<file path="config.mk">
export PLATFORM = ihp-sg13g2
export DESIGN_NAME = chess_turn_ctrl
export DESIGN_NICKNAME = d
export VERILOG_FILES = /design/src/rtl/chess_pkg.sv /design/src/rtl/inc_pulser.sv /design/src/rtl/chess_turn_ctrl.sv
export SDC_FILE = /design/constraint.sdc
export NUM_CORES = 1
export LEC_CHECK = 0
export ABC_AREA = 1
export BUFFER_PORTS_ARGS = -buffer_cell sg13g2_buf_2
export CAP_MARGIN = 5
export CORE_MARGIN = 20
export CORE_UTILIZATION = 37
export DETAILED_ROUTE_END_ITERATION = 16
export GPL_ROUTABILITY_DRIVEN = 0
export SYNTH_ARGS = -nofsm -noshare
export SYNTH_HDL_FRONTEND = slang
export SYNTH_HIERARCHICAL = 1
export SYNTH_SLANG_ARGS = --single-unit
</file>
<file path="constraint.sdc">
create_clock -name clk -period 1.06 [get_ports clk]
set_input_delay 0.106 -clock clk [delete_from_list [all_inputs] [get_ports clk]]
set_output_delay 0.106 -clock clk [all_outputs]
set_load 0.01 [all_outputs]
</file>
<file path="src/rtl/chess_pkg.sv">
// Shared encodings for the chess clock turn arbiter: FSM states, move limit,
// side identifiers and the digit zero test.
package chess_pkg;

  typedef enum logic [2:0] {
    ST_IDLE  = 3'd0,
    ST_RUN_A = 3'd1,
    ST_RUN_B = 3'd2,
    ST_INC_A = 3'd3,
    ST_INC_B = 3'd4,
    ST_PAUSE = 3'd5,
    ST_FLAG  = 3'd6
  } state_t;

  localparam logic [6:0] MOVE_MAX = 7'd99;
  localparam logic       SIDE_A   = 1'b0;
  localparam logic       SIDE_B   = 1'b1;

  // Digits are opaque BCD: a clock is out of time only when all four read zero.
  function automatic logic isZero(input logic [15:0] digits);
    return (digits == 16'd0);
  endfunction

endpackage

</file>
<file path="src/rtl/inc_pulser.sv">
// Fischer increment sequencer: after go, emits count secup pulses, each
// followed by one gap cycle, and flags done on the final gap cycle.
module inc_pulser (
  input  logic       clk,
  input  logic       clr,
  input  logic       go,
  input  logic [3:0] count,
  output logic       pulse,
  output logic       done
);

  logic       active_r;
  logic       phase_r;
  logic [3:0] cnt_r;
  logic       pulse_r;
  logic       done_s;

  // Last gap cycle of the last pulse; count is never 0 while active.
  assign done_s = active_r & phase_r & (cnt_r == (count - 4'd1));

  // Phase toggles every cycle; a pulse is counted when its gap cycle completes.
  always_ff @(posedge clk) begin
    if (clr) begin
      active_r <= 1'b0;
      phase_r  <= 1'b0;
      cnt_r    <= 4'd0;
      pulse_r  <= 1'b0;
    end else if (go) begin
      active_r <= 1'b1;
      phase_r  <= 1'b0;
      cnt_r    <= 4'd0;
      pulse_r  <= 1'b1;
    end else if (active_r) begin
      phase_r  <= ~phase_r;
      cnt_r    <= phase_r ? (cnt_r + 4'd1) : cnt_r;
      active_r <= ~done_s;
      pulse_r  <= phase_r & ~done_s;
    end else begin
      pulse_r  <= 1'b0;
    end
  end

  assign pulse = pulse_r;
  assign done  = done_s;

endmodule

</file>
<file path="src/rtl/chess_turn_ctrl.sv">
// Turn arbiter for a two-player chess clock: gates both countdowns, issues
// Fischer increments, detects flag fall and counts full moves.
module chess_turn_ctrl #(
  parameter int INC_SEC = 2
) (
  input  logic       clk,
  input  logic       clr,
  input  logic       start,
  input  logic       pause,
  input  logic       press_a,
  input  logic       press_b,
  input  logic [3:0] a_m2,
  input  logic [3:0] a_m1,
  input  logic [3:0] a_s2,
  input  logic [3:0] a_s1,
  input  logic [3:0] b_m2,
  input  logic [3:0] b_m1,
  input  logic [3:0] b_s2,
  input  logic [3:0] b_s1,
  output logic       run_a,
  output logic       run_b,
  output logic       inc_a,
  output logic       inc_b,
  output logic       flag_a,
  output logic       flag_b,
  output logic [6:0] move_cnt,
  output logic       paused
);
  import chess_pkg::*;

  localparam logic [3:0] INC_CNT = 4'(INC_SEC);
  localparam logic       HAS_INC = (INC_SEC != 0);

  state_t     state_r, nextState_s;
  logic       savedSide_r, nextSide_s;
  logic       incGo_s, moveTake_s;
  logic       zeroA_s, zeroB_s;
  logic       pulse_s, incDone_s;
  logic       runA_r, runB_r, flagA_r, flagB_r, paused_r;
  logic [6:0] moveCnt_r;

  assign zeroA_s = isZero({a_m2, a_m1, a_s2, a_s1});
  assign zeroB_s = isZero({b_m2, b_m1, b_s2, b_s1});

  inc_pulser u_pulser (
    .clk   (clk),
    .clr   (clr),
    .go    (incGo_s),
    .count (INC_CNT),
    .pulse (pulse_s),
    .done  (incDone_s)
  );

  // State and saved-side registers.
  always_ff @(posedge clk) begin
    if (clr) begin
      state_r     <= ST_IDLE;
      savedSide_r <= SIDE_A;
    end else begin
      state_r     <= nextState_s;
      savedSide_r <= nextSide_s;
    end
  end

  // Next-state decode; zero check outranks own press, own press outranks pause.
  always_comb begin
    nextState_s = state_r;
    nextSide_s  = savedSide_r;
    incGo_s     = 1'b0;
    moveTake_s  = 1'b0;
    case (state_r)
      ST_IDLE: begin
        if (start) nextState_s = ST_RUN_A;
        else       nextState_s = ST_IDLE;
      end
      ST_RUN_A: begin
        if (zeroA_s) begin
          nextState_s = ST_FLAG;
        end else if (press_a) begin
          if (HAS_INC) begin
            nextState_s = ST_INC_A;
            incGo_s     = 1'b1;
          end else begin
            nextState_s = ST_RUN_B;
          end
        end else if (pause) begin
          nextState_s = ST_PAUSE;
          nextSide_s  = SIDE_A;
        end else begin
          nextState_s = ST_RUN_A;
        end
      end
      ST_RUN_B: begin
        if (zeroB_s) begin
          nextState_s = ST_FLAG;
        end else if (press_b) begin
          moveTake_s = 1'b1;
          if (HAS_INC) begin
            nextState_s = ST_INC_B;
            incGo_s     = 1'b1;
          end else begin
            nextState_s = ST_RUN_A;
          end
        end else if (pause) begin
          nextState_s = ST_PAUSE;
          nextSide_s  = SIDE_B;
        end else begin
          nextState_s = ST_RUN_B;
        end
      end
      ST_INC_A: begin
        if (incDone_s) nextState_s = ST_RUN_B;
        else           nextState_s = ST_INC_A;
      end
      ST_INC_B: begin
        if (incDone_s) nextState_s = ST_RUN_A;
        else           nextState_s = ST_INC_B;
      end
      ST_PAUSE: begin
        if (pause) nextState_s = (savedSide_r == SIDE_A) ? ST_RUN_A : ST_RUN_B;
        else       nextState_s = ST_PAUSE;
      end
      ST_FLAG: begin
        nextState_s = ST_FLAG;
      end
      default: begin
        nextState_s = ST_IDLE;
      end
    endcase
  end

  // Moore outputs registered from the next state; flags are sticky until clr.
  always_ff @(posedge clk) begin
    if (clr) begin
      runA_r    <= 1'b0;
      runB_r    <= 1'b0;
      paused_r  <= 1'b0;
      flagA_r   <= 1'b0;
      flagB_r   <= 1'b0;
      moveCnt_r <= 7'd0;
    end else begin
      runA_r    <= (nextState_s == ST_RUN_A);
      runB_r    <= (nextState_s == ST_RUN_B);
      paused_r  <= (nextState_s == ST_PAUSE);
      flagA_r   <= flagA_r | ((state_r == ST_RUN_A) & zeroA_s);
      flagB_r   <= flagB_r | ((state_r == ST_RUN_B) & zeroB_s);
      if (moveTake_s && (moveCnt_r != MOVE_MAX)) moveCnt_r <= moveCnt_r + 7'd1;
      else                                       moveCnt_r <= moveCnt_r;
    end
  end

  assign run_a    = runA_r;
  assign run_b    = runB_r;
  assign paused   = paused_r;
  assign flag_a   = flagA_r;
  assign flag_b   = flagB_r;
  assign move_cnt = moveCnt_r;
  assign inc_a    = pulse_s & (state_r == ST_INC_A);
  assign inc_b    = pulse_s & (state_r == ST_INC_B);

endmodule

</file>
* Yosys cells after proc, flatten, opt, wreduce, memory -nomap -nowiden
Index checks and enable logic that the tools add are counted.
** Operators by class
- $add $sub $neg :: 2
- Multipliers :: 0
- Div/mod/pow operators :: 0
- Order comparisons :: 0
- Equality and inequality tests :: 17
- Shifts and indexed selects :: 0
- Multiplexer cells :: 29
- Bitwise operators :: 11
- Reduce and logical (&&, ||, !) cells :: 8
** Operators with widths (count)
- 16-bit logical NOT :: 2
- 3-bit two-way mux :: 8
- 3-bit case mux with 7 select lines :: 1
- 1-bit two-way mux :: 17
- 3-bit equality test, second input constant :: 4
- 2-bit inequality test, second input constant :: 6
- 3-bit by 2-bit equality test with 1-bit output, second input constant :: 3
- 7-bit by 1-bit adder with 7-bit output, second input constant :: 1
- 1-bit AND :: 7
- 7-bit inequality test, second input constant :: 1
- 7-bit AND reduction :: 1
- 3-bit by 1-bit equality test with 1-bit output, second input constant :: 2
- 4-bit by 1-bit adder with 4-bit output, second input constant :: 1
- 4-bit by 1-bit equality test with 1-bit output, second input constant :: 1
- 1-bit case mux with 2 select lines :: 2
- 3-bit logical NOT :: 1
- 2-bit two-way mux :: 1
- 1-bit inverter :: 2
- 1-bit OR :: 2
- 2-bit AND reduction :: 1
- 2-bit nonzero test :: 1
- 2-bit OR reduction :: 1
- 1-bit logical AND :: 1
** Storage, ports and cells
- Register bits after elaboration :: 23
- Bits in latches :: 0
- Memory bits (writable) :: 0
- Memory bits (read-only) :: 0
- Input port bits :: 38
- Output and inout bits :: 14
- Logic and storage cells :: 79
- Memories :: 0

* Logic depth before layout (Yosys ltp)
- Word-level depth :: 6
- Gate-level depth with buffers :: 16
- Gate-level depth less buffers :: 16

* Hierarchy
The synthesis kept the hierarchy.
** By module, submodules not included
- chess_turn_ctrl :: times used 1, cells an instance 167, area an instance 2041.2 µm², sequential area each 783.8 µm²
- inc_pulser :: times used 1, cells an instance 59, area an instance 782.0 µm², sequential area each 342.9 µm²

* Worst setup path before layout
OpenSTA, ideal clock, no wires.
- Path type :: reg-to-reg
- Start :: reg u_pulser.cnt_r[0]
- End :: reg runA_r (netlist: run_a)
- Library setup time :: 0.121 ns
- Arrival :: 1.050 ns
- Data required time :: 0.939 ns
- Path slack :: -0.110 ns
- Cell stages (with the launch flop) :: 16
- Path buffers :: 0
- Clock period less this slack :: 1.170 ns
- Path through :: dfrbpq_1 -> inv_4 -> nor2_1 -> nor2b_1 -> nor2_1 -> nor2_2 -> nand3_1 -> inv_1 -> inv_1 -> nand3_1 -> nand3_1 -> nor2_1 -> nand2_1 -> a21oi_1 -> nand2_1 -> nor2b_1
** Between the ends
- Word-level cells in the longest chain between the ends :: 5
- Elaborated cells on any way between the ends :: 6
- Classes of those cells :: eq/ne (2); mux (3); bitwise (1)
** Ends and longest elaborated chain
- start: declaration :: line inc_pulser.sv:14 : logic [3:0] cnt_r;
- start signal: assignment :: line inc_pulser.sv:35 : cnt_r <= phase_r ? (cnt_r + 4'd1) : cnt_r;
- 4-bit by 1-bit equality test with 1-bit output * :: line inc_pulser.sv:19 : assign done_s = active_r & phase_r & (cnt_r == (count - 4'd1));
- 1-bit AND * :: line inc_pulser.sv:19
- net incDone_s :: line chess_turn_ctrl.sv:38 : logic pulse_s, incDone_s;
- 3-bit two-way mux or 1-bit two-way mux (tied branches) :: line chess_turn_ctrl.sv:116, chess_turn_ctrl.sv:112
- 3-bit case mux with 7 select lines * :: line chess_turn_ctrl.sv:71 : case (state_r)
- 3-bit by 1-bit equality test with 1-bit output * :: line chess_turn_ctrl.sv:142 : runA_r <= (nextState_s == ST_RUN_A);
- end signal: assignment :: line chess_turn_ctrl.sv:142
- end: declaration :: line chess_turn_ctrl.sv:39 : logic runA_r, runB_r, flagA_r, flagB_r, paused_r;
Mark *: on every way through the listed nets, which the timed path passes. The rest lies on a longest branch.
A chain may end at the register's enable or synchronous reset.

* Worst setup path in the final report
- Start :: reg u_pulser.cnt_r[0]
- End :: reg runB_r (netlist: run_b)
** Between the ends
- Word-level cells in the longest chain between the ends :: 5
- Elaborated cells on any way between the ends :: 6
- Classes of those cells :: eq/ne (2); mux (3); bitwise (1)
** Ends and longest elaborated chain
- 4-bit by 1-bit equality test with 1-bit output * :: line inc_pulser.sv:19
- 1-bit AND * :: line inc_pulser.sv:19
- net incDone_s :: line chess_turn_ctrl.sv:38
- 3-bit two-way mux or 1-bit two-way mux (tied branches) :: line chess_turn_ctrl.sv:116, chess_turn_ctrl.sv:112
- 3-bit case mux with 7 select lines * :: line chess_turn_ctrl.sv:71
- 3-bit by 2-bit equality test with 1-bit output * :: line chess_turn_ctrl.sv:143 : runB_r <= (nextState_s == ST_RUN_B);
- end signal: assignment :: line chess_turn_ctrl.sv:143
- end: declaration :: line chess_turn_ctrl.sv:39
Marked as above.

==> out/summary.txt <==
status: finished with violations
failing checks: setup timing
Crit-path slowest cell: dfrbpq_2
crit-path cells: inv_4, nor2_2, nor2b_2, nor2_2, nor2_2, nand3_1, inv_2, buf_1, nor3_1, nor2_1, nand2_1, nor2_2, nand3_1, nor2_1
Req. time, crit path: 1.14 ns
CP max stage delay: 0.20 ns
Tmin final: 1.24 ns
clock sinks: 23
Post-Syn Area: 2820 um2
initial antenna violation count: 0
DR vias/cell: 4.48
Vias: 1,635
Top FF cell, synth: dfrbpq_1
max-fanout violation count: 0
synth warn: 4
vias in the first global route: 1,703
r2r worst-path depth: 14
number of well taps: 0
initial core utilization: 39.1%
IO Port Bufs: 51
largest net degree at the start of global routing: 8
commonest non-fill, non-tap cell in the layout: buf_2
DIE AREA: 16,200 um2
Final Hold Fails: 0
core area: 7220 um2
WHS Path Cells: 2
Setup WS post-layout: -0.182 ns
Die X: 127 um
TNS Setup: -0.888 ns
final WL: 5.97 mm
gr ovfl total: 0
nets: 404
Distinct cells, synth: 26
total design power: 2070 uW
hpwl dp: 4.95 mm
WP buf/inv: 3
Critical Path Sink Type: flop
RSZ-0062 raised after global routing: true
Crit path top cell by count: nor2_2
Clk Latency, worst-skew pair: 0.20 ns
first-pass GRT wire length: 9.63 mm
Worst VDD drop: 5.13 mV
Largest delay share family, worst path: simple AND/OR/NAND/NOR gates
Startpoint Class: flop
DR DRC count: 0
syn avg cell area: 12.5 um2
#FFs+latches synth: 23
pre-CTS setup slack: -0.192 ns
ANT cells: 0
share of cells above drive strength 1: 29.3%
CTS Buf Count: 5
area delta synth->final: 43.8%
Peak Freq: 805 MHz
Layout Skew: 0.00394 ns
clk root buf: buf_4
clock edge transition at the registers on the reported setup and hold paths: 0.05 ns
Power Density: 510 nW/um2
CTS tree: built
first-pass iteration count of the detailed router: 4
# IOs: 52
Post-Syn Instances: 226
CP Depth: 14
final setup violation count: 8
Antenna Nets Post-Route: 0
clk buf depth: 2
critical path peak fanout: 2
DR WL/cell: 16.3 um
GRT Util Overall: 5.35%
Worst EP arrival: 1.32 ns
number of max-cap violations: 0
Worst Setup Path Type: reg -> reg
Worst slew margin: 92.2%
Worst Hold Class: in -> reg
commonest non-fill, non-tap cells in the layout: buf_2, nand2_1, nor2_1, buf_1, tiehi
Seq/Total Area, Yosys: 39.9%
site row count: 22
H-Tree Depth: 2
Leakage: 0.208 uW
Iter 0 DRT Violations: 66
Largest register FFs: 7
Tcrit/Tclk final: 117%
Slew @ Worst Pin: 0.196 ns
die height: 127 um
max-slew violations: 0
-- Yosys cell counts (5+ instances only) --
master    count  area share, %
nor2_1       47             12
a21oi_1      12            3.9
inv_1        21            4.0
nand2_1      51             13
nor2b_1       7            2.2
dfrbpq_1     23             40
nor3_1       12            3.9
nor2_2        5            1.9
nand2b_1      5            1.6
nand3_1      16            5.1
-- final timing paths --
| check | start | endpoint | slack [ns] |
|---|---|---|---|
| max | u_pulser/cnt_r[0] | run_b | -0.18 |
| min | clr | u_pulser/pulse | 0.05 |
| max reg2reg | u_pulser/cnt_r[0] | run_b | -0.18 |
| min reg2reg | flag_a | flag_a | 0.31 |
-- area by class of cell --
class / count / area, um2
Clock buffer: 5 / 72.6
Clock inverter: 1 / 5.44
Fill cell: 458 / 3160
Inverter: 24 / 154
Multi-Input combinational cell: 174 / 1560
Sequential cell: 23 / 1140
Tie cell: 38 / 276
Timing Repair Buffer: 100 / 855
-- metrics by stage --
stage / hold slack, ns / util [%] / std cells / cell area (um2)
after detailed placement: 0.257 / 52.7 / 350 / 3800
after CTS: 0.0453 / 54.1 / 359 / 3910
after global placement: 0.261 / 52.7 / 350 / 3800
after floorplan: 0.159 / - / 261 / 3100
after global routing: 0.0425 / 56.2 / 365 / 4060
final: 0.0525 / 56.2 / 365 / 4060
-- metal layers --
layer	vias up	wire length (um)	track usage, %
Metal1	964	-	-
Metal2	659	3480	13.7
Metal3	12	2450	8.36
Metal4	0	41	0
Metal5	-	0	0
-- logic make-up (layout without fill, tap and decap cells) --
family | after synthesis | in the layout | share of synthesized area (%)
other cells | 3 | 38 | 0.771
flops | 23 | 23 | 39.9
compound gates | 15 | 15 | 4.82
xor+xnor | 5 | 5 | 2.57
simple gates | 154 | 154 | 44.5
buf+inv | 26 | 130 | 7.39
-- report_power, final --
group | switching (uW) | internal [uW]
Combinational | 225 | 202
Clock | 190 | 177
Sequential | 23.7 | 1250
-- what timing repair did --
item / in CTS / in global routing
endpoints found under the setup margin: 5 / 23
gates resized for setup: 1 / 27
endpoints found under the hold margin: 0 / 0
pin swaps: 3 / 14
hold buffers: 0 / 0
setup buffers: 3 / 6
gates cloned: 0 / 0
No activity file was read; power rests on OpenSTA's default activity.
